### src/rtl/rt_jtag_pkg.sv
// Shared TAP state encoding, opcodes and the IEEE 1149.1 next-state rule.
package rt_jtag_pkg;

   typedef enum logic [3:0] {
      EXIT2_DR = 4'h0,
      EXIT1_DR = 4'h1,
      SHIFT_DR = 4'h2,
      PAUSE_DR = 4'h3,
      SEL_IR   = 4'h4,
      UPD_DR   = 4'h5,
      CAP_DR   = 4'h6,
      SEL_DR   = 4'h7,
      EXIT2_IR = 4'h8,
      EXIT1_IR = 4'h9,
      SHIFT_IR = 4'hA,
      PAUSE_IR = 4'hB,
      RTI      = 4'hC,
      UPD_IR   = 4'hD,
      CAP_IR   = 4'hE,
      TLR      = 4'hF
   } tap_state_e;

   localparam logic [4:0] IR_IDCODE    = 5'h01;
   localparam logic [4:0] IR_USER      = 5'h10;
   localparam logic [4:0] IR_BYPASS    = 5'h1F;
   localparam logic [4:0] IrCaptureVal = 5'b00001;

   // TMS-driven transition of the 16-state TAP controller
   function automatic tap_state_e tap_next(input tap_state_e s, input logic tms);
      case (s)
         TLR:      return tms ? TLR      : RTI;
         RTI:      return tms ? SEL_DR   : RTI;
         SEL_DR:   return tms ? SEL_IR   : CAP_DR;
         CAP_DR:   return tms ? EXIT1_DR : SHIFT_DR;
         SHIFT_DR: return tms ? EXIT1_DR : SHIFT_DR;
         EXIT1_DR: return tms ? UPD_DR   : PAUSE_DR;
         PAUSE_DR: return tms ? EXIT2_DR : PAUSE_DR;
         EXIT2_DR: return tms ? UPD_DR   : SHIFT_DR;
         UPD_DR:   return tms ? SEL_DR   : RTI;
         SEL_IR:   return tms ? TLR      : CAP_IR;
         CAP_IR:   return tms ? EXIT1_IR : SHIFT_IR;
         SHIFT_IR: return tms ? EXIT1_IR : SHIFT_IR;
         EXIT1_IR: return tms ? UPD_IR   : PAUSE_IR;
         PAUSE_IR: return tms ? EXIT2_IR : PAUSE_IR;
         EXIT2_IR: return tms ? UPD_IR   : SHIFT_IR;
         UPD_IR:   return tms ? SEL_DR   : RTI;
         default:  return TLR;
      endcase
   endfunction

endpackage

### src/rtl/rt_jtag_sync_edge.sv
// Synchroniser for the JTAG pins; edge_i additionally yields registered rise/fall strobes.
module rt_jtag_sync_edge #(
   parameter int unsigned      Width      = 1,
   parameter int unsigned      SyncStages = 2,
   parameter logic [Width-1:0] ResetVal   = '0
) (
   input  logic             clk_i,
   input  logic             rst_i,
   input  logic             edge_i,
   input  logic [Width-1:0] level_i,
   output logic             rise_o,
   output logic             fall_o,
   output logic [Width-1:0] level_o
);

   localparam int unsigned ChainWidth = Width + 1;

   logic [ChainWidth-1:0] sync_q [SyncStages];
   logic                  edge_prev_q;
   logic                  edge_s;

   assign edge_s  = sync_q[SyncStages-1][0];
   assign level_o = sync_q[SyncStages-1][ChainWidth-1:1];

   always_ff @(posedge clk_i) begin
      if (rst_i) begin
         for (int unsigned i = 0; i < SyncStages; i++) begin
            sync_q[i] <= {ResetVal, 1'b0};
         end
         edge_prev_q <= 1'b0;
         rise_o      <= 1'b0;
         fall_o      <= 1'b0;
      end else begin
         sync_q[0] <= {level_i, edge_i};
         for (int unsigned i = 1; i < SyncStages; i++) begin
            sync_q[i] <= sync_q[i-1];
         end
         edge_prev_q <= edge_s;
         rise_o      <= edge_s & ~edge_prev_q;
         fall_o      <= ~edge_s & edge_prev_q;
      end
   end

endmodule

### src/rtl/rt_jtag_tap_sampled.sv
// JTAG TAP responder on an oversampled TCK: IDCODE, BYPASS and a USER DR
// with a parallel read/write port into the fabric.
module rt_jtag_tap_sampled
   import rt_jtag_pkg::*;
#(
   parameter int unsigned IrLength    = 5,
   parameter logic [31:0] IdCode      = 32'h1000_0DB3,
   parameter int unsigned UserDrWidth = 32,
   parameter int unsigned SyncStages  = 2
) (
   input  logic                   clk_i,
   input  logic                   rst_i,
   input  logic                   jtag_tck_i,
   input  logic                   jtag_tms_i,
   input  logic                   jtag_trst_ni,
   input  logic                   jtag_td_i,
   output logic                   jtag_td_o,
   output logic                   jtag_td_oe_o,
   input  logic [UserDrWidth-1:0] user_rdata_i,
   output logic [UserDrWidth-1:0] user_wdata_o,
   output logic                   user_wvalid_o,
   output logic [3:0]             tap_state_o
);

   localparam int unsigned         IdWidth   = 32;
   localparam logic [IrLength-1:0] OpIdcode  = IrLength'(IR_IDCODE);
   localparam logic [IrLength-1:0] OpUser    = IrLength'(IR_USER);
   localparam logic [IrLength-1:0] OpCapture = IrLength'(IrCaptureVal);

   logic                   tck_rise, tck_fall;
   logic [2:0]             pin_lvl;
   logic                   tms_s, tdi_s, trst_ns;
   tap_state_e             state_q, state_nxt;
   logic [IrLength-1:0]    ir_q, ir_shift_q;
   logic [IdWidth-1:0]     id_shift_q;
   logic [UserDrWidth-1:0] user_shift_q;
   logic                   bypass_q;
   logic                   sel_id, sel_user, dr_lsb;

   rt_jtag_sync_edge #(
      .Width      (3),
      .SyncStages (SyncStages),
      .ResetVal   (3'b100)
   ) u_sync (
      .clk_i   (clk_i),
      .rst_i   (rst_i),
      .edge_i  (jtag_tck_i),
      .level_i ({jtag_trst_ni, jtag_td_i, jtag_tms_i}),
      .rise_o  (tck_rise),
      .fall_o  (tck_fall),
      .level_o (pin_lvl)
   );

   assign tms_s   = pin_lvl[0];
   assign tdi_s   = pin_lvl[1];
   assign trst_ns = pin_lvl[2];

   // Unknown opcodes fall through to BYPASS
   assign sel_id      = (ir_q == OpIdcode);
   assign sel_user    = (ir_q == OpUser);
   assign dr_lsb      = sel_user ? user_shift_q[0] : (sel_id ? id_shift_q[0] : bypass_q);
   assign state_nxt   = tap_next(state_q, tms_s);
   assign tap_state_o = state_q;

   always_ff @(posedge clk_i) begin
      if (rst_i) begin
         state_q       <= TLR;
         ir_q          <= OpIdcode;
         ir_shift_q    <= '0;
         id_shift_q    <= '0;
         user_shift_q  <= '0;
         bypass_q      <= 1'b0;
         jtag_td_o     <= 1'b0;
         jtag_td_oe_o  <= 1'b0;
         user_wdata_o  <= '0;
         user_wvalid_o <= 1'b0;
      end else if (!trst_ns) begin
         // TRST outranks a coincident tck_rise: no shift, update or pulse
         state_q       <= TLR;
         ir_q          <= OpIdcode;
         jtag_td_o     <= 1'b0;
         jtag_td_oe_o  <= 1'b0;
         user_wvalid_o <= 1'b0;
      end else begin
         user_wvalid_o <= 1'b0;
         if (tck_rise) begin
            case (state_q)
               CAP_IR:   ir_shift_q <= OpCapture;
               SHIFT_IR: ir_shift_q <= {tdi_s, ir_shift_q[IrLength-1:1]};
               UPD_IR:   ir_q       <= ir_shift_q;
               CAP_DR: begin
                  if (sel_user)    user_shift_q <= user_rdata_i;
                  else if (sel_id) id_shift_q   <= IdCode;
                  else             bypass_q     <= 1'b0;
               end
               SHIFT_DR: begin
                  if (sel_user)    user_shift_q <= {tdi_s, user_shift_q[UserDrWidth-1:1]};
                  else if (sel_id) id_shift_q   <= {tdi_s, id_shift_q[IdWidth-1:1]};
                  else             bypass_q     <= tdi_s;
               end
               UPD_DR: begin
                  if (sel_user) begin
                     user_wdata_o  <= user_shift_q;
                     user_wvalid_o <= 1'b1;
                  end
               end
               default: ;
            endcase
            state_q <= state_nxt;
            if (state_nxt == TLR) ir_q <= OpIdcode;
         end
         if (tck_fall) begin
            jtag_td_oe_o <= (state_q == SHIFT_IR) || (state_q == SHIFT_DR);
            case (state_q)
               SHIFT_IR: jtag_td_o <= ir_shift_q[0];
               SHIFT_DR: jtag_td_o <= dr_lsb;
               default:  jtag_td_o <= 1'b0;
            endcase
         end
      end
   end

endmodule

### config.mk
export PLATFORM = ihp-sg13g2
export DESIGN_NAME = rt_jtag_tap_sampled
export DESIGN_NICKNAME = d
export VERILOG_FILES = /design/src/rtl/rt_jtag_pkg.sv /design/src/rtl/rt_jtag_sync_edge.sv /design/src/rtl/rt_jtag_tap_sampled.sv
export SDC_FILE = /design/constraint.sdc
export NUM_CORES = 1
export LEC_CHECK = 0
export BUFFER_PORTS_ARGS = -buffer_cell sg13g2_buf_2
export CORE_ASPECT_RATIO = 1.25
export CORE_MARGIN = 25
export CORE_UTILIZATION = 40
export CTS_BUF_LIST = sg13g2_buf_2
export CTS_CLUSTER_DIAMETER = 100
export CTS_CLUSTER_SIZE = 7
export DETAILED_ROUTE_END_ITERATION = 7
export GPL_TIMING_DRIVEN = 1
export SLEW_MARGIN = 20
export SYNTH_ARGS = -nofsm -noshare
export SYNTH_HDL_FRONTEND = slang
export SYNTH_SLANG_ARGS = --single-unit
export TNS_END_PERCENT = 50
### constraint.sdc
create_clock -name clk_i -period 1.45 [get_ports clk_i]
set_clock_uncertainty 0.2 [all_clocks]
set_input_delay 0.0725 -clock clk_i [delete_from_list [all_inputs] [get_ports clk_i]]
set_output_delay 0.0725 -clock clk_i [all_outputs]
set_load 0.01 [all_outputs]
### ihp-sg13g2_excerpts/config.mk
# Excerpt of ihp-sg13g2/config.mk
# The design's config.mk overrides what is set with ?=.
export DONT_USE_CELLS += \
sg13g2_lgcp_1 \
sg13g2_sighold \
sg13g2_slgcp_1 \
sg13g2_dfrbp_2
export MIN_ROUTING_LAYER    ?= Metal2
export MAX_ROUTING_LAYER    ?= Metal5
### ihp-sg13g2_excerpts/tech.lef
# Excerpt of ihp-sg13g2/lef/sg13g2_tech.lef
LAYER Metal1
  TYPE ROUTING ;
  DIRECTION HORIZONTAL ;
  PITCH 0.42 ;
  WIDTH 0.16 ;
END Metal1
LAYER Metal2
  TYPE ROUTING ;
  DIRECTION VERTICAL ;
  PITCH 0.48 ;
  WIDTH 0.20 ;
END Metal2
LAYER Metal3
  TYPE ROUTING ;
  DIRECTION HORIZONTAL ;
  PITCH 0.42 ;
  WIDTH 0.20 ;
END Metal3
LAYER Metal4
  TYPE ROUTING ;
  DIRECTION VERTICAL ;
  PITCH 0.48 ;
  WIDTH 0.20 ;
END Metal4
LAYER Metal5
  TYPE ROUTING ;
  DIRECTION HORIZONTAL ;
  PITCH 0.42 ;
  WIDTH 0.20 ;
END Metal5
# Excerpt of ihp-sg13g2/lef/sg13g2_stdcell.lef
SITE CoreSite
  CLASS CORE ;
  SIZE 0.48 BY 3.78 ;
END CoreSite
### ihp-sg13g2_excerpts/setRC.tcl
# Excerpt of ihp-sg13g2/setRC.tcl
# Resistance in kohm and capacitance in pF, per um of wire. Final timing uses extracted values instead.
set_layer_rc -layer Metal2 -resistance 2.53519E-03 -capacitance 1.69121E-04
set_layer_rc -layer Metal3 -resistance 1.54329E-03 -capacitance 1.82832E-04
set_layer_rc -layer Metal4 -resistance 6.31424E-04 -capacitance 1.66454E-04
set_layer_rc -layer Metal5 -resistance 6.84051E-04 -capacitance 8.57431E-05
set_wire_rc -signal -resistance 2.07259E-03 -capacitance 1.73072E-04
set_wire_rc -clock -resistance 2.48603E-03 -capacitance 1.44812E-04
### ihp-sg13g2_excerpts/cells.lib
/* Parts of the Liberty data used for synthesis and timing (excerpt, values as in the source).
   Cells: for some kinds of gate, the type with the most total area after synthesis of the first
   run. It also covers part of the worst setup path after layout of the first run. Delay tables are
   given for some arcs of that path. Everything else is left out. */
/* ihp-sg13g2/lib/sg13g2_stdcell_typ_1p20V_25C.lib */
library (sg13g2_stdcell_typ_1p20V_25C) {
  delay_model : table_lookup;
  capacitive_load_unit (1,pf);
  leakage_power_unit : "1pW";
  time_unit : "1ns";
  voltage_unit : "1V";
  nom_temperature : 25;
  nom_voltage : 1.2;
  operating_conditions (sg13g2_stdcell_typ_1p20V_25C) {
    process : 1;
    temperature : 25;
    voltage : 1.2;
  }
  lu_table_template (TIMING_DELAY_7x7ds1) {
    variable_1 : input_net_transition;
    variable_2 : total_output_net_capacitance;
  }
  cell (sg13g2_a21oi_1) {
    area : 9.072;
    cell_leakage_power : 114.477;
    pin (Y) {
      direction : "output";
      function : "!((A1*A2)+B1)";
    }
    pin (A1) {
      direction : "input";
      capacitance : 0.00301392;
      rise_capacitance : 0.00298592;
      fall_capacitance : 0.00304192;
    }
    pin (A2) {
      direction : "input";
      capacitance : 0.00304949;
      rise_capacitance : 0.00309582;
      fall_capacitance : 0.00300316;
    }
    pin (B1) {
      direction : "input";
      capacitance : 0.00287829;
      rise_capacitance : 0.0029488;
      fall_capacitance : 0.00280779;
    }
  }
  cell (sg13g2_buf_4) {
    area : 14.5152;
    pin (X) {
      direction : "output";
      function : "A";
      timing () {
        related_pin : "A";
        timing_sense : positive_unate;
        timing_type : combinational;
        cell_fall (TIMING_DELAY_7x7ds1) {
          index_1 ("0.0186, 0.0966, 0.174, 0.3294, 0.6408, 1.263, 2.5074");
          index_2 ("0.001, 0.0936, 0.156, 0.2592, 0.432, 0.72, 1.2");
          values ( \
            "0.0624446, 0.126646, 0.162059, 0.219971, 0.3164, 0.47678, 0.744084", \
            "0.0998451, 0.165055, 0.200625, 0.258456, 0.354944, 0.515315, 0.782426", \
            "0.124525, 0.191821, 0.227359, 0.285247, 0.381483, 0.541902, 0.809068", \
            "0.159644, 0.231784, 0.267445, 0.325087, 0.421314, 0.581694, 0.848629", \
            "0.206049, 0.287523, 0.324136, 0.381138, 0.476863, 0.636349, 0.903047", \
            "0.260422, 0.356317, 0.393672, 0.451581, 0.546171, 0.704788, 0.970741", \
            "0.316414, 0.433542, 0.476436, 0.536923, 0.632485, 0.792146, 1.05667" \
          );
        }
      }
    }
    pin (A) {
      direction : "input";
      capacitance : 0.00370215;
      rise_capacitance : 0.0038592;
      fall_capacitance : 0.00354511;
    }
  }
  cell (sg13g2_dfrbpq_1) {
    area : 48.9888;
    cell_leakage_power : 510.516;
    pin (Q) {
      direction : "output";
      function : "IQ";
    }
    pin (CLK) {
      direction : "input";
      capacitance : 0.00276968;
      rise_capacitance : 0.00296935;
      fall_capacitance : 0.00253673;
    }
    pin (D) {
      direction : "input";
      capacitance : 0.00141962;
      rise_capacitance : 0.00140953;
      fall_capacitance : 0.00142972;
    }
    pin (RESET_B) {
      direction : "input";
      capacitance : 0.00508666;
      rise_capacitance : 0.00509659;
      fall_capacitance : 0.00507838;
    }
    ff (IQ,IQN) {
      clear : "RESET_B'";
      clocked_on : "CLK";
      next_state : "D";
    }
  }
  cell (sg13g2_dfrbpq_2) {
    area : 50.8032;
    pin (Q) {
      direction : "output";
      function : "IQ";
      timing () {
        related_pin : "CLK";
        timing_sense : non_unate;
        timing_type : rising_edge;
        cell_rise (TIMING_DELAY_7x7ds1) {
          index_1 ("0.0186, 0.0966, 0.174, 0.3294, 0.6408, 1.263, 2.5074");
          index_2 ("0.001, 0.0468, 0.078, 0.1296, 0.216, 0.36, 0.6");
          values ( \
            "0.167479, 0.239245, 0.282804, 0.354412, 0.474129, 0.673521, 1.006", \
            "0.205028, 0.276785, 0.320311, 0.392013, 0.511729, 0.711206, 1.04357", \
            "0.230715, 0.302456, 0.345941, 0.417511, 0.537241, 0.736556, 1.0695", \
            "0.269105, 0.340814, 0.384362, 0.455974, 0.575667, 0.774967, 1.10725", \
            "0.3243, 0.396061, 0.439583, 0.511148, 0.630938, 0.830225, 1.16242", \
            "0.400433, 0.47233, 0.515871, 0.587529, 0.707205, 0.906748, 1.23883", \
            "0.502744, 0.575123, 0.618683, 0.690349, 0.810033, 1.00941, 1.34157" \
          );
        }
      }
    }
    pin (CLK) {
      direction : "input";
      capacitance : 0.00277906;
      rise_capacitance : 0.00297907;
      fall_capacitance : 0.00254571;
    }
    pin (D) {
      direction : "input";
      capacitance : 0.00142328;
      rise_capacitance : 0.00141333;
      fall_capacitance : 0.00143324;
    }
    pin (RESET_B) {
      direction : "input";
      capacitance : 0.00513072;
      rise_capacitance : 0.00514108;
      fall_capacitance : 0.00512209;
    }
    ff (IQ,IQN) {
      clear : "RESET_B'";
      clocked_on : "CLK";
      next_state : "D";
    }
  }
  cell (sg13g2_nor3_1) {
    area : 9.072;
    cell_leakage_power : 95.0841;
    pin (Y) {
      direction : "output";
      function : "!(A+B+C)";
    }
    pin (A) {
      direction : "input";
      capacitance : 0.00301098;
      rise_capacitance : 0.00297013;
      fall_capacitance : 0.00305182;
    }
    pin (B) {
      direction : "input";
      capacitance : 0.00302226;
      rise_capacitance : 0.00301265;
      fall_capacitance : 0.00303188;
    }
    pin (C) {
      direction : "input";
      capacitance : 0.00289876;
      rise_capacitance : 0.00297618;
      fall_capacitance : 0.00282134;
    }
  }
}
# After elaboration in Yosys (flattened, before gate mapping)
# Memories as Yosys holds them, arrays and structs flattened.
# Index checks and enable logic that the tools add are counted.
# totals
register_bits	117
ram_bits	8
in_bits	38
output_inout_bits	39
wordCells	103
n_memories	1
# mem_list
name	words	width	rd	rd_ports_with_merged_regs	write_ports	line_no	source
u_sync.sync_q	2	4	2	0	2	rt_jtag_sync_edge.sv:18	logic [ChainWidth-1:0] sync_q [SyncStages];
# op_classes
eq_ne	26
n_mux	38
bitwise_logic	9
reduce_logical	16
# ops
operator	n
32-bit 2-to-1 mux	6
32-bit one-hot mux with 2 select lines	2
4-bit one-hot mux with 12 select lines	1
4-bit == test (second input constant)	9
4-bit by 3-bit == test with 1-bit output (second input constant)	4
2-bit != test (second input constant)	8
7-bit AND reduction	2
2-bit 2-to-1 mux	6
3-bit 2-to-1 mux	4
4-bit 2-to-1 mux	3
1-bit 2-to-1 mux	11
5-bit 2-to-1 mux	2
5-bit one-hot mux with 2 select lines	1
4-bit by 2-bit == test with 1-bit output (second input constant)	2
2-bit nonzero test	3
2-bit OR reduction	3
5-bit by 1-bit == test with 1-bit output (second input constant)	1
5-bit == test (second input constant)	1
1-bit NOT	5
5-bit AND reduction	1
4-bit by 1-bit == test with 1-bit output (second input constant)	1
4-bit logical NOT	1
1-bit one-hot mux with 2 select lines	2
4-bit AND reduction	1
7 further kinds	9

# Logic depth before layout (Yosys ltp)
# Gate-level depths: netlist of the first run.
# depth
word_depth	6
mapped_depth	8
depth_no_buf	4

# By module
# Synthesis of the first run repeated with hierarchy kept, for this count alone.
# unflattened
cells_unflattened	669
area_unflattened_um2	11145.7
# by_module_without_submodules
module	n_inst	cells_per_inst	area_each_um2	seq_area_each_um2
rt_jtag_tap_sampled	1	641	10441.8	5584.7
rt_jtag_sync_edge	1	28	704.0	538.9

# Worst setup path before layout of the first run
# No wires, ideal clock.
# synth_path
kind	flip-flop to flip-flop
startpoint	register state_q[3], in the netlist tap_state_o[3]
endpoint	register id_shift_q[27]
setup_ps	126
t_arrival_ps	1093
t_required_ps	1124
slack_ps	31
path_stages_with_launch	8
path_buffers	3
synth_period_minus_slack_ps	1419
path_cell_list	dfrbpq_1 buf_16 nand3b_1 buf_4 nor4_2 buf_8 nand3_1 a21oi_1
# synth_via
elab_chain_cells	3
word_cells_on_any_way	9
classes_between	eq/ne (6); mux (1); reduce/logical (2)
# synth_rtl
item	line_no	source
from (decl)	rt_jtag_tap_sampled.sv:33	tap_state_e state_q, state_nxt;
from (signal assigned)	rt_jtag_tap_sampled.sv:109	state_q <= state_nxt;
4-bit by 3-bit == test with 1-bit output or 4-bit by 2-bit == test with 1-bit output (tied branches)	rt_jtag_tap_sampled.sv:87	case (state_q)
2-bit != test (no source line) or 2-bit nonzero test (tied branches)	-	
7-bit AND reduction (no source line)	-	
to (signal assigned)	rt_jtag_tap_sampled.sv:93	else if (sel_id) id_shift_q <= IdCode;
to (signal assigned)	rt_jtag_tap_sampled.sv:98	else if (sel_id) id_shift_q <= {tdi_s, id_shift_q[IdWidth-1:1]};
to (decl)	rt_jtag_tap_sampled.sv:35	logic [IdWidth-1:0] id_shift_q;
# Parallel ways exist; a longest one is shown, timed or not.
# A chain may end at the register's enable or synchronous reset.

# Final worst setup path of the first run
# layout_path
startpoint	register u_sync.rise_o
endpoint	register user_shift_q[24]
# layout_via
elab_chain_cells	1
# layout_rtl
item	line_no	source
from (decl)	rt_jtag_sync_edge.sv:11	output logic rise_o,
from (signal assigned)	rt_jtag_sync_edge.sv:39	rise_o <= edge_s & ~edge_prev_q;
5-bit AND reduction (no source line)	-	
to (signal assigned)	rt_jtag_tap_sampled.sv:92	if (sel_user) user_shift_q <= user_rdata_i;
to (signal assigned)	rt_jtag_tap_sampled.sv:97	if (sel_user) user_shift_q <= {tdi_s, user_shift_q[UserDrWidth-1:1]};
to (decl)	rt_jtag_tap_sampled.sv:36	logic [UserDrWidth-1:0] user_shift_q;
# No other way between the ends.

# The excerpt's cells in the synthesized netlist of the first run
# synth_cells_by_type
cell	n	total_area_um2
dfrbpq_1	125	6123.6
a21oi_1	99	898.1
nor3_1	87	789.3
buf_4	5	72.6
other types (25)	377	3411.0
total	693	11294.6

# Worst setup path after layout of the first run, arc by arc
# Loads are pin plus wire capacitance. Wire resistance can move a delay away from a plain table lookup.
# layout_path_start
kind	flip-flop to flip-flop
launch_clk_at_ns	0.4276
# layout_arcs
cell	arc	edge_in_out	input_wire_delay_ns	input_slew_ns	output_load_pF	cell_delay_ns
dfrbpq_2	CLK->Q	rise->rise	0.0000	0.0457	0.0246	0.2174
nand3b_1	B->Y	rise->fall	0.0002	0.0615	0.0086	0.1174
buf_4	A->X	fall->fall	0.0002	0.0966	0.0278	0.1184
or4_2	B->X	fall->fall	0.0004	0.0368	0.0447	0.3323
buf_4	A->X	fall->fall	0.0017	0.1300	0.0424	0.1396
nor3_1	A->Y	fall->rise	0.0007	0.0487	0.0060	0.1313
nor3_1	B->Y	rise->fall	0.0001	0.1153	0.0032	0.0666
# layout_capture
t_arrival_ns	1.5537
t_required_ns	1.5642
slack_ns	0.0105

==> results of run 1 <==
-- registers in the layout, summed over array words and instances (netlist names) --
register            cells
u_sync.edge_prev_q      1
user_wdata_o           32
user_shift_q           32
u_sync.sync_q           8
ir_q                    5
u_sync.rise_o           1
bypass_q                1
user_wvalid_o           1
u_sync.fall_o           1
jtag_td_o               1
jtag_td_oe_o            1
ir_shift_q              5
id_shift_q             32
tap_state_o             4
-- power by group through the flow --
stage	combinational (uW)	clock (uW)	sequential (uW)
global placement	174	0	4710
finish	254	1550	4640
detailed placement	174	0	4710
global route	283	1750	4630
floorplan	109	0	4700
CTS	242	1580	4640
-- cell families after synthesis --
family                 after synthesis  share of synthesized area
and+or+nand+nor                    343                     0.2705
buffers and inverters              105                    0.08771
muxes                                3                   0.004819
AOI/OAI and AO/OA                  116                    0.09413
other                                1                  0.0006426
DFF                                125                     0.5422
-- final timing paths --
path | cells past startpoint | slack [ns] | end | from
setup / recovery | 6 | 0.01 | user_shift_q[24] | u_sync.rise_o
hold / removal | 1 | 0.06 | u_sync.sync_q[0][4] | u_sync.sync_q[0][0]
setup reg to reg | 6 | 0.01 | user_shift_q[24] | u_sync.rise_o
hold reg to reg | 1 | 0.06 | u_sync.sync_q[0][4] | u_sync.sync_q[0][0]
-- what timing repair did --
item,in CTS,in global routing
pin swaps,3,45
endpoints found under the setup margin,50,92
setup buffers,0,15
hold buffers,42,0
gates resized for setup,3,94
endpoints found under the hold margin,101,0
-- area by class of cell --
cell class,count,area (um2)
fillers,1575,12750
clock inverters,3,16.33
tie cells,125,907.2
flip-flops and latches,125,6131
clock buffers,49,444.5
inverters,40,217.7
multi-input cells,462,4429
repair buffers,235,2847
-- cells in the mapped netlist, drive strengths merged --
cell	n
nand2	97
or3	2
o21ai	14
nand3	27
nor3	88
nor2b	16
or2	4
a21oi	99
nor2	50
mux2	3
and3	32
a21o	1
tiehi	1
buf	65
and2	4
nand2b	11
nor4	3
a221oi	1
or4	3
a22oi	1
nand3b	6
dfrbpq	125
inv	40
-- cell usage in the layout, fill, tap and decap left out, drive strengths merged, types with 4 or more instances in the layout --
cell	instances
buf	242
tiehi	125
dfrbpq	125
a21oi	99
nand2	97
nor3	88
nor2	50
inv	43
dlygate4sd3	42
and3	32
nand3	27
nor2b	16
o21ai	14
nand2b	11
nand3b	6
or2	4
and2	4
-- worst register-to-register path, stage delays in order (launching register included) --
cell,delay (ns)
dfrbpq_2,0.22
nand3b_1,0.12
buf_4,0.12
or4_2,0.33
buf_4,0.14
nor3_1,0.13
nor3_1,0.07
-- routing by layer --
metal	vias up	routed length (um)	GRT usage
Metal1	2970	-	-
Metal2	2411	13120	0.1656
Metal3	117	8987	0.09477
Metal4	0	670	0.0007274
Metal5	-	0	0
-- stage by stage --
step	utilization	worst slack [ns]	power [uW]	instance area [um2]
after floorplan	-	0.03098	4813	12190
after global placement	0.4723	-0.01204	4880	13100
after detailed placement	0.4723	-0.01194	4880	13100
after CTS	0.5140	0.002113	6455	14260
after global routing	0.5405	-0.08021	6661	14990
final	0.5405	0.01046	6441	14990
==> results.sh, run 1 <==
export IMPL_ys_seq_area_frac=0.5422
export IMPL_via_per_inst=5.292
export IMPL_die_h_um=237.9
export IMPL_portBuffers=76
export IMPL_p_clk_frac=0.240
export IMPL_crit_arrival_ns=1.55
export IMPL_worst_pin_slew_ns=0.2463
export IMPL_synth_seq_cells=125
export IMPL_p_int_uw=5424
export IMPL_antenna_found_initial=0
export IMPL_die_w_um=200.3
export IMPL_firstDrtPassIters=5
export IMPL_finalSetupViolations=0
export IMPL_status="complete, but fails checks"
export IMPL_start_kind="flop"
export IMPL_max_freq_mhz=694.7
export IMPL_slew_viol_final=0
export IMPL_grt_use_total=0.06364
export IMPL_grt_pass1_wl_um=35360
export IMPL_cts_buffers=49
export IMPL_p_leak_uw=0.8746
export IMPL_grt_pass1_vias=5554
export IMPL_hold_viol=0
export IMPL_slowest_delay_ns=0.33
export IMPL_holdWs_ns=0.06380
export IMPL_routed_wl_um=22770
export IMPL_slowest_stage="or4_2"
export IMPL_ant_nets=0
export IMPL_grt_overflow_total=0
export IMPL_path_class="flop to flop"
export IMPL_yosys_top_cells_area="dfrbpq_1 54%, a21oi_1 8.0%, nor3_1 7.0%"
export IMPL_dr_first_iter_drc_count=324
export IMPL_cp_top_family="simple AND/OR/NAND/NOR gates"
export IMPL_crit_buf_inv=2
export IMPL_min_path_type="flop to flop"
export IMPL_syn_area_um2=11290
export IMPL_synth_warnings=1
export IMPL_ctsRootBufferMaster="buf_2"
export IMPL_cp_end_kind="flop"
export IMPL_drive_above_1_share=0.2291
export IMPL_h_tree_depth=5
export IMPL_synth_top_area_share=0.5422
export IMPL_grt_max_degree=17
export IMPL_fin_nets=1076
export IMPL_seqPwrFrac=0.720
export IMPL_syn_area_per_cell_um2=16.30
export IMPL_clk_pin_slew_ns=0.05
export IMPL_syn_inst=693
export IMPL_hpwl_um=16460
export IMPL_min_period_ns=1.440
export IMPL_path_cells="nand3b_1 > buf_4 > or4_2 > buf_4 > nor3_1 > nor3_1"
export IMPL_cts_sinks=125
export IMPL_core_area_um2=27740
export IMPL_path_max_fanout=8
export IMPL_drv_fanout=1
export IMPL_finalCritPeriodShare=0.9928
export IMPL_synth_distinct_cells=29
export IMPL_required_ns=1.56
export IMPL_die_area_um2=47640
export IMPL_synthToLayoutAreaGrowth_pct=32.74
export IMPL_switchingPower_uw=1016
export IMPL_relSlewSlack=0.9018
export IMPL_rows=49
export IMPL_maxCapViolCount=0
export IMPL_taps=0
export IMPL_comb_power_share=0.039
export IMPL_violations="max-fanout violations"
export IMPL_drc=0
export IMPL_fin_cells=1039
export IMPL_io_pins=77
export IMPL_dr_total_vias=5498
export IMPL_cts_tree="built"
export IMPL_post_drt_wl_per_cell_um=21.92
export IMPL_clk_latency_ns=0.43
export IMPL_gp_congestion=0.4984
export IMPL_power_share_switching=0.1578
export IMPL_rsz0062_at_grt="true"
export IMPL_dp_cells=931
export IMPL_fin_tns_setup_ns=0
export IMPL_p_per_area_nw_per_um2=429.6
export IMPL_n_antenna_cell=0
export IMPL_synth_top_area_cell="dfrbpq_1"
export IMPL_clock_path_buffers=3
export IMPL_start_util=0.4072
export IMPL_ir_drop_mv=3.604
(Power assumes the default switching activity.)
==> run 2: changes to the inputs <==
Settings changed: SETUP_SLACK_MARGIN set to 0.4.
==> run 2 against run 1 <==
Net effect:
- cell count is 2.1% higher
- non-clock buffer count grew 22
- combinational power grew 9.1%
- fmax is 2.0% higher
- setup slack improved by 0.029 ns
- clock power is essentially flat
- the run still ends with max-fanout violations unresolved
- global-route usage rose by 0.28 points
- routed wire length grew 6.7%
==> results.sh, run 2 (synthesized netlist as in run 1, its figures left out) <==
export IMPL_status="complete, but fails checks"
export IMPL_violations="max-fanout violations"
export IMPL_finalCritPeriodShare=0.9729
export IMPL_fin_nets=1098
export IMPL_maxCapViolCount=0
export IMPL_crit_arrival_ns=1.52
export IMPL_clk_pin_slew_ns=0.06
export IMPL_clk_latency_ns=0.44
export IMPL_holdCritStartpoint="u_sync.sync_q[0][4]"
export IMPL_io_pins=77
export IMPL_relSlewSlack=0.8933
export IMPL_drive_above_1_share=0.3619
export IMPL_grt_pass1_vias=5659
export IMPL_start_kind="flop"
export IMPL_top_regs="id_shift_q: 32 flops, user_shift_q: 32 flops, user_wdata_o: 32 flops"
export IMPL_p_clk_frac=0.240
export IMPL_max_freq_mhz=708.9
export IMPL_clock_path_buffers=3
export IMPL_timing_rr_end="id_shift_q[23]"
export IMPL_routed_wl_um=24290
export IMPL_post_drt_wl_per_cell_um=22.89
export IMPL_cts_tree="built"
export IMPL_die_w_um=200.3
export IMPL_h_tree_depth=5
export IMPL_layout_common_cells="150 x buf_2, 125 x tiehi, 118 x dfrbpq_1"
export IMPL_rows=49
export IMPL_ant_nets=0
export IMPL_min_period_ns=1.411
export IMPL_slew_viol_final=0
export IMPL_required_ns=1.55
export IMPL_p_leak_uw=0.8224
export IMPL_firstDrtPassIters=4
export IMPL_holdWs_ns=0.03712
export IMPL_grt_pass1_wl_um=36590
export IMPL_whs_path_depth=1
export IMPL_r2r_start="tap_state_o[0]"
export IMPL_fin_cells=1061
export IMPL_via_per_inst=5.341
export IMPL_n_antenna_cell=0
export IMPL_cts_sinks=125
export IMPL_synthToLayoutAreaGrowth_pct=45.45
export IMPL_taps=0
export IMPL_final_common_cell="buf_2"
export IMPL_gp_congestion=0.4976
export IMPL_ctsRootBufferMaster="buf_2"
export IMPL_grt_use_total=0.06645
export IMPL_worst_pin_slew_ns=0.2674
export IMPL_die_area_um2=47640
export IMPL_fin_tns_setup_ns=0
export IMPL_drv_fanout=1
export IMPL_grt_max_degree=17
export IMPL_dr_total_vias=5667
export IMPL_grt_overflow_total=0
export IMPL_path_class="flop to flop"
export IMPL_dp_cells=926
export IMPL_antenna_found_initial=0
export IMPL_hold_viol=0
export IMPL_cts_buffers=49
export IMPL_start_util=0.4072
export IMPL_p_per_area_nw_per_um2=393.6
export IMPL_die_h_um=237.9
export IMPL_final_util=0.5922
export IMPL_cp_end_kind="flop"
export IMPL_hold_end="u_sync.fall_o"
export IMPL_r2r_cells=9
export IMPL_finalSetupViolations=0
export IMPL_ff2ff_setup_slack_ns=0.04
export IMPL_core_area_um2=27740
export IMPL_dr_first_iter_drc_count=291
export IMPL_ir_drop_mv=4.959
export IMPL_switchingPower_uw=1031
export IMPL_seqPwrFrac=0.718
export IMPL_path_max_fanout=6
export IMPL_drc=0
export IMPL_comb_power_share=0.043
export IMPL_hpwl_um=16470
export IMPL_p_int_uw=5434
export IMPL_rsz0062_at_grt="true"
export IMPL_min_path_type="flop to flop"
export IMPL_portBuffers=76
export IMPL_power_share_switching=0.1595
==> run 2: changes by cell type in the layout (fill, tap and decap cells not counted), moves of 5 or more <==
cell	delta
a21oi_1	-17
a21oi_2	+17
buf_1	+5
buf_16	+16
buf_4	-5
nand2_1	-38
nand2_2	+38
nor2_1	-35
nor2_2	+35
nor3_1	-38
nor3_2	+38
==> run 2: per-stage QoR <==
step | area [um2] | setup slack (ns) | total power (uW)
finish | 16430 | 0.03927 | 6466
global route | 16430 | -0.04686 | 6670
CTS | 15330 | 0.1005 | 6452
detailed placement | 13170 | 0.02156 | 4878
global placement | 13170 | 0.04123 | 4879
floorplan | 12350 | 0.06531 | 4814
==> run 2: worst max-delay path, cell delays in order (launching register included) <==
cell and delay (ns):
dfrbpq_2 0.21, nand2b_1 0.12, buf_8 0.10, buf_2 0.08, or4_1 0.21, buf_8 0.11
buf_16 0.08, buf_16 0.07, nand2_2 0.04, a21oi_2 0.05
==> run 2: how the worst max path moves through the flow <==
stage | startpoint | to | slack [ns] | depth (start not counted)
4_1_cts | tap_state_o[3] | user_shift_q[23] | 0.10 | 7
5_1_grt | tap_state_o[0] | bypass_q | -0.05 | 10
3_5_place_dp | tap_state_o[2] | user_wdata_o[3] | 0.02 | 6
3_3_place_gp | tap_state_o[2] | user_wdata_o[5] | 0.04 | 6
2_1_floorplan | tap_state_o[3] | id_shift_q[12] | 0.07 | 7
6_report | tap_state_o[0] | id_shift_q[23] | 0.04 | 9
==> run 2: final cells by class <==
type	count	area (um2)
fill	1438	11310
sequential	125	6136
multi-input combinational	462	5064
timing repair buffer	257	3642
tie	125	907.2
clock buffer	49	444.5
inverter	40	217.7
clock inverter	3	16.33
==> run 2: timing repair <==
item                                    4_1_cts  5_1_grt
hold endpoints to repair                     80        1
hold buffers                                 42        1
setup buffers                                27       13
endpoints found under the setup margin      120      153
pin swaps                                    33       67
gates resized for setup                     113      137
==> run 2: power by group through the flow <==
| stage | registers (uW) | clock network [uW] | logic [uW] |
|---|---|---|---|
| floorplan | 4700 | 0 | 109 |
| global placement | 4710 | 0 | 172 |
| detailed placement | 4710 | 0 | 172 |
| CTS | 4640 | 1560 | 254 |
| global route | 4630 | 1730 | 307 |
| finish | 4640 | 1550 | 277 |
==> run 2: layer usage <==
metal   GRT usage  wire length (um)
Metal5          0                 0
Metal4   0.003001               897
Metal3    0.09382              9179
Metal2     0.1770             14210
==> run 3: changes to the inputs <==
Settings changed: CELL_PAD_IN_SITES_DETAIL_PLACEMENT set to 0, CELL_PAD_IN_SITES_GLOBAL_PLACEMENT set to 1, CORE_UTILIZATION 40 to 43, PLACE_DENSITY_LB_ADDON set to 0.1.
==> run 3 against run 2 <==
Net effect:
- the flow still finishes with violations (max-fanout violations)
- hold slack better by 0.028 ns
- register-to-register slack hardly changed
- global-route usage is 0.21 points higher
- sequential cell count stayed put
- combinational power is 3% lower
- critical path depth is 2 lower
- non-clock buffer count is 5 lower
- routed wire length is 0.76% lower
- final area is 2.5% lower
- fmax is 0.70% higher
- first-iteration DRC count is 5.8% lower
- total power is 0.31% higher
==> results.sh, run 3 (synthesized netlist as in run 1, its figures left out) <==
export IMPL_clock_path_buffers=3
export IMPL_slowest_stage="or3_2"
export IMPL_finalCritPeriodShare=0.9662
export IMPL_portBuffers=76
export IMPL_drive_above_1_share=0.3387
export IMPL_path_max_fanout=8
export IMPL_maxCapViolCount=0
export IMPL_taps=0
export IMPL_n_fill_cell=1365
export IMPL_fin_nets=1093
export IMPL_grt_max_degree=17
export IMPL_grt_overflow_total=0
export IMPL_fin_tns_setup_ns=0
export IMPL_synthToLayoutAreaGrowth_pct=41.88
export IMPL_ir_drop_mv=8.101
export IMPL_final_common_cell="buf_2"
export IMPL_rows=47
export IMPL_start_kind="flop"
export IMPL_via_per_inst=5.278
export IMPL_grt_pass1_wl_um=36750
export IMPL_core_area_um2=25670
export IMPL_slowest_delay_ns=0.25
export IMPL_start_util=0.4400
export IMPL_n_antenna_cell=0
export IMPL_comb_power_share=0.041
export IMPL_p_leak_uw=0.7001
export IMPL_worst_pin_slew_ns=0.2523
export IMPL_top_regs="id_shift_q: 32 flops, user_shift_q: 32 flops, user_wdata_o: 32 flops"
export IMPL_die_w_um=195.0
export IMPL_relSlewSlack=0.8994
export IMPL_power_share_switching=0.1609
export IMPL_metal3_length_um=9567
export IMPL_grt_use_total=0.06856
export IMPL_path_class="flop to flop"
export IMPL_switchingPower_uw=1043
export IMPL_p_per_area_nw_per_um2=404.7
export IMPL_die_h_um=231.2
export IMPL_clk_latency_ns=0.42
export IMPL_drv_fanout=1
export IMPL_seqPwrFrac=0.715
export IMPL_final_seq_area_um2=6134
export IMPL_status="complete, but fails checks"
export IMPL_cts_buffers=49
export IMPL_wl_metal2_um=14110
export IMPL_min_period_ns=1.401
export IMPL_dr_first_iter_drc_count=274
export IMPL_violations="max-fanout violations"
export IMPL_path_cells="or3_2 > buf_2 > or4_1 > buf_4 > buf_1 > nand2_1 > a21oi_1"
export IMPL_hpwl_um=16870
export IMPL_p_clk_frac=0.243
export IMPL_routed_wl_um=24110
export IMPL_layout_common_cells="155 x buf_2, 125 x tiehi, 119 x dfrbpq_1"
export IMPL_post_drt_wl_per_cell_um=22.81
export IMPL_min_path_type="flop to flop"
export IMPL_ant_nets=0
export IMPL_h_tree_depth=5
export IMPL_ctsRootBufferMaster="buf_2"
export IMPL_cts_sinks=125
export IMPL_clk_pin_slew_ns=0.06
export IMPL_dr_total_vias=5579
export IMPL_multi_input_area_um2=4950
export IMPL_holdWs_ns=0.06531
export IMPL_rsz0062_at_grt="true"
export IMPL_slew_viol_final=0
export IMPL_die_area_um2=45070
export IMPL_p_int_uw=5442
export IMPL_firstDrtPassIters=4
export IMPL_cts_tree="built"
export IMPL_antenna_found_initial=0
export IMPL_routed_top_layer="Metal4"
export IMPL_finalSetupViolations=0
export IMPL_cp_end_kind="flop"
export IMPL_drc=0
export IMPL_io_pins=77
export IMPL_required_ns=1.54
export IMPL_gp_congestion=0.5074
export IMPL_dr_wl_metal4_um=429
export IMPL_grt_pass1_vias=5808
export IMPL_hold_viol=0
export IMPL_max_freq_mhz=713.8
export IMPL_crit_arrival_ns=1.49
[run 3: cell count changes in the layout (fill, tap and decap cells not counted), sizes merged]
cell,delta
buf,-2
dlygate4sd3,-2
[run 3: routing by layer]
metal | GRT usage | up-vias
Metal1 | - | 3002
Metal2 | 0.1781 | 2492
Metal3 | 0.1040 | 85
Metal4 | 0.0002899 | 0
Metal5 | 0 | -
[run 3: what timing repair did]
item                                   CTS  global route
setup buffers                           14            13
pin swaps                               34            70
endpoints found under the hold margin   90             0
setup endpoints to repair              119           152
resized for setup                       85           115
hold buffers                            41             0
[run 3: power by group through the flow]
stage | clock (uW) | combinational (uW) | sequential, uW
6_report | 1580 | 269 | 4640
5_1_grt | 1800 | 297 | 4630
4_1_cts | 1620 | 246 | 4630
3_5_place_dp | 0 | 175 | 4710
3_3_place_gp | 0 | 174 | 4710
2_1_floorplan | 0 | 109 | 4700
[run 3: worst paths after layout]
check | from | to | slack (ns) | cells after the start
setup reg to reg | ir_q[1] | id_shift_q[27] | 0.05 | 7
setup / recovery | ir_q[1] | id_shift_q[27] | 0.05 | 7
hold reg to reg | u_sync.sync_q[0][1] | u_sync.sync_q[0][5] | 0.07 | 1
hold / removal | u_sync.sync_q[0][1] | u_sync.sync_q[0][5] | 0.07 | 1
[run 3: layout make-up]
| class | count | share of cell area |
|---|---|---|
| Clock buffer | 50 | 0.02831 |
| Clock inverter | 3 | 0.001019 |
| Tie cell | 125 | 0.05661 |
| Multi-Input combinational cell | 462 | 0.3089 |
| Inverter | 40 | 0.01359 |
| Sequential cell | 125 | 0.3828 |
| Timing Repair Buffer | 252 | 0.2088 |
[run 3: through the flow]
stage / power [uW] / cells / setup slack (ns) / utilization / area [um2]
finish: 6486 / 1057 / 0.04905 / 0.6243 / 16020
global route: 6722 / 1057 / -0.02814 / 0.6243 / 16020
CTS: 6495 / 1044 / 0.03565 / 0.5864 / 15050
detailed placement: 4883 / 936 / 0.01624 / 0.5180 / 13300
global placement: 4881 / 936 / 0.03673 / 0.5180 / 13300
floorplan: 4814 / 817 / 0.06531 / - / 12350
[run 3: worst max-delay path, delay by kind of cell, from the launching register on]
kind	cells	cell delay [ns]
buffers and inverters	3	0.32
flip-flops	1	0.19
AO/OA/AOI/OAI	1	0.06
AND/OR/NAND/NOR	3	0.49
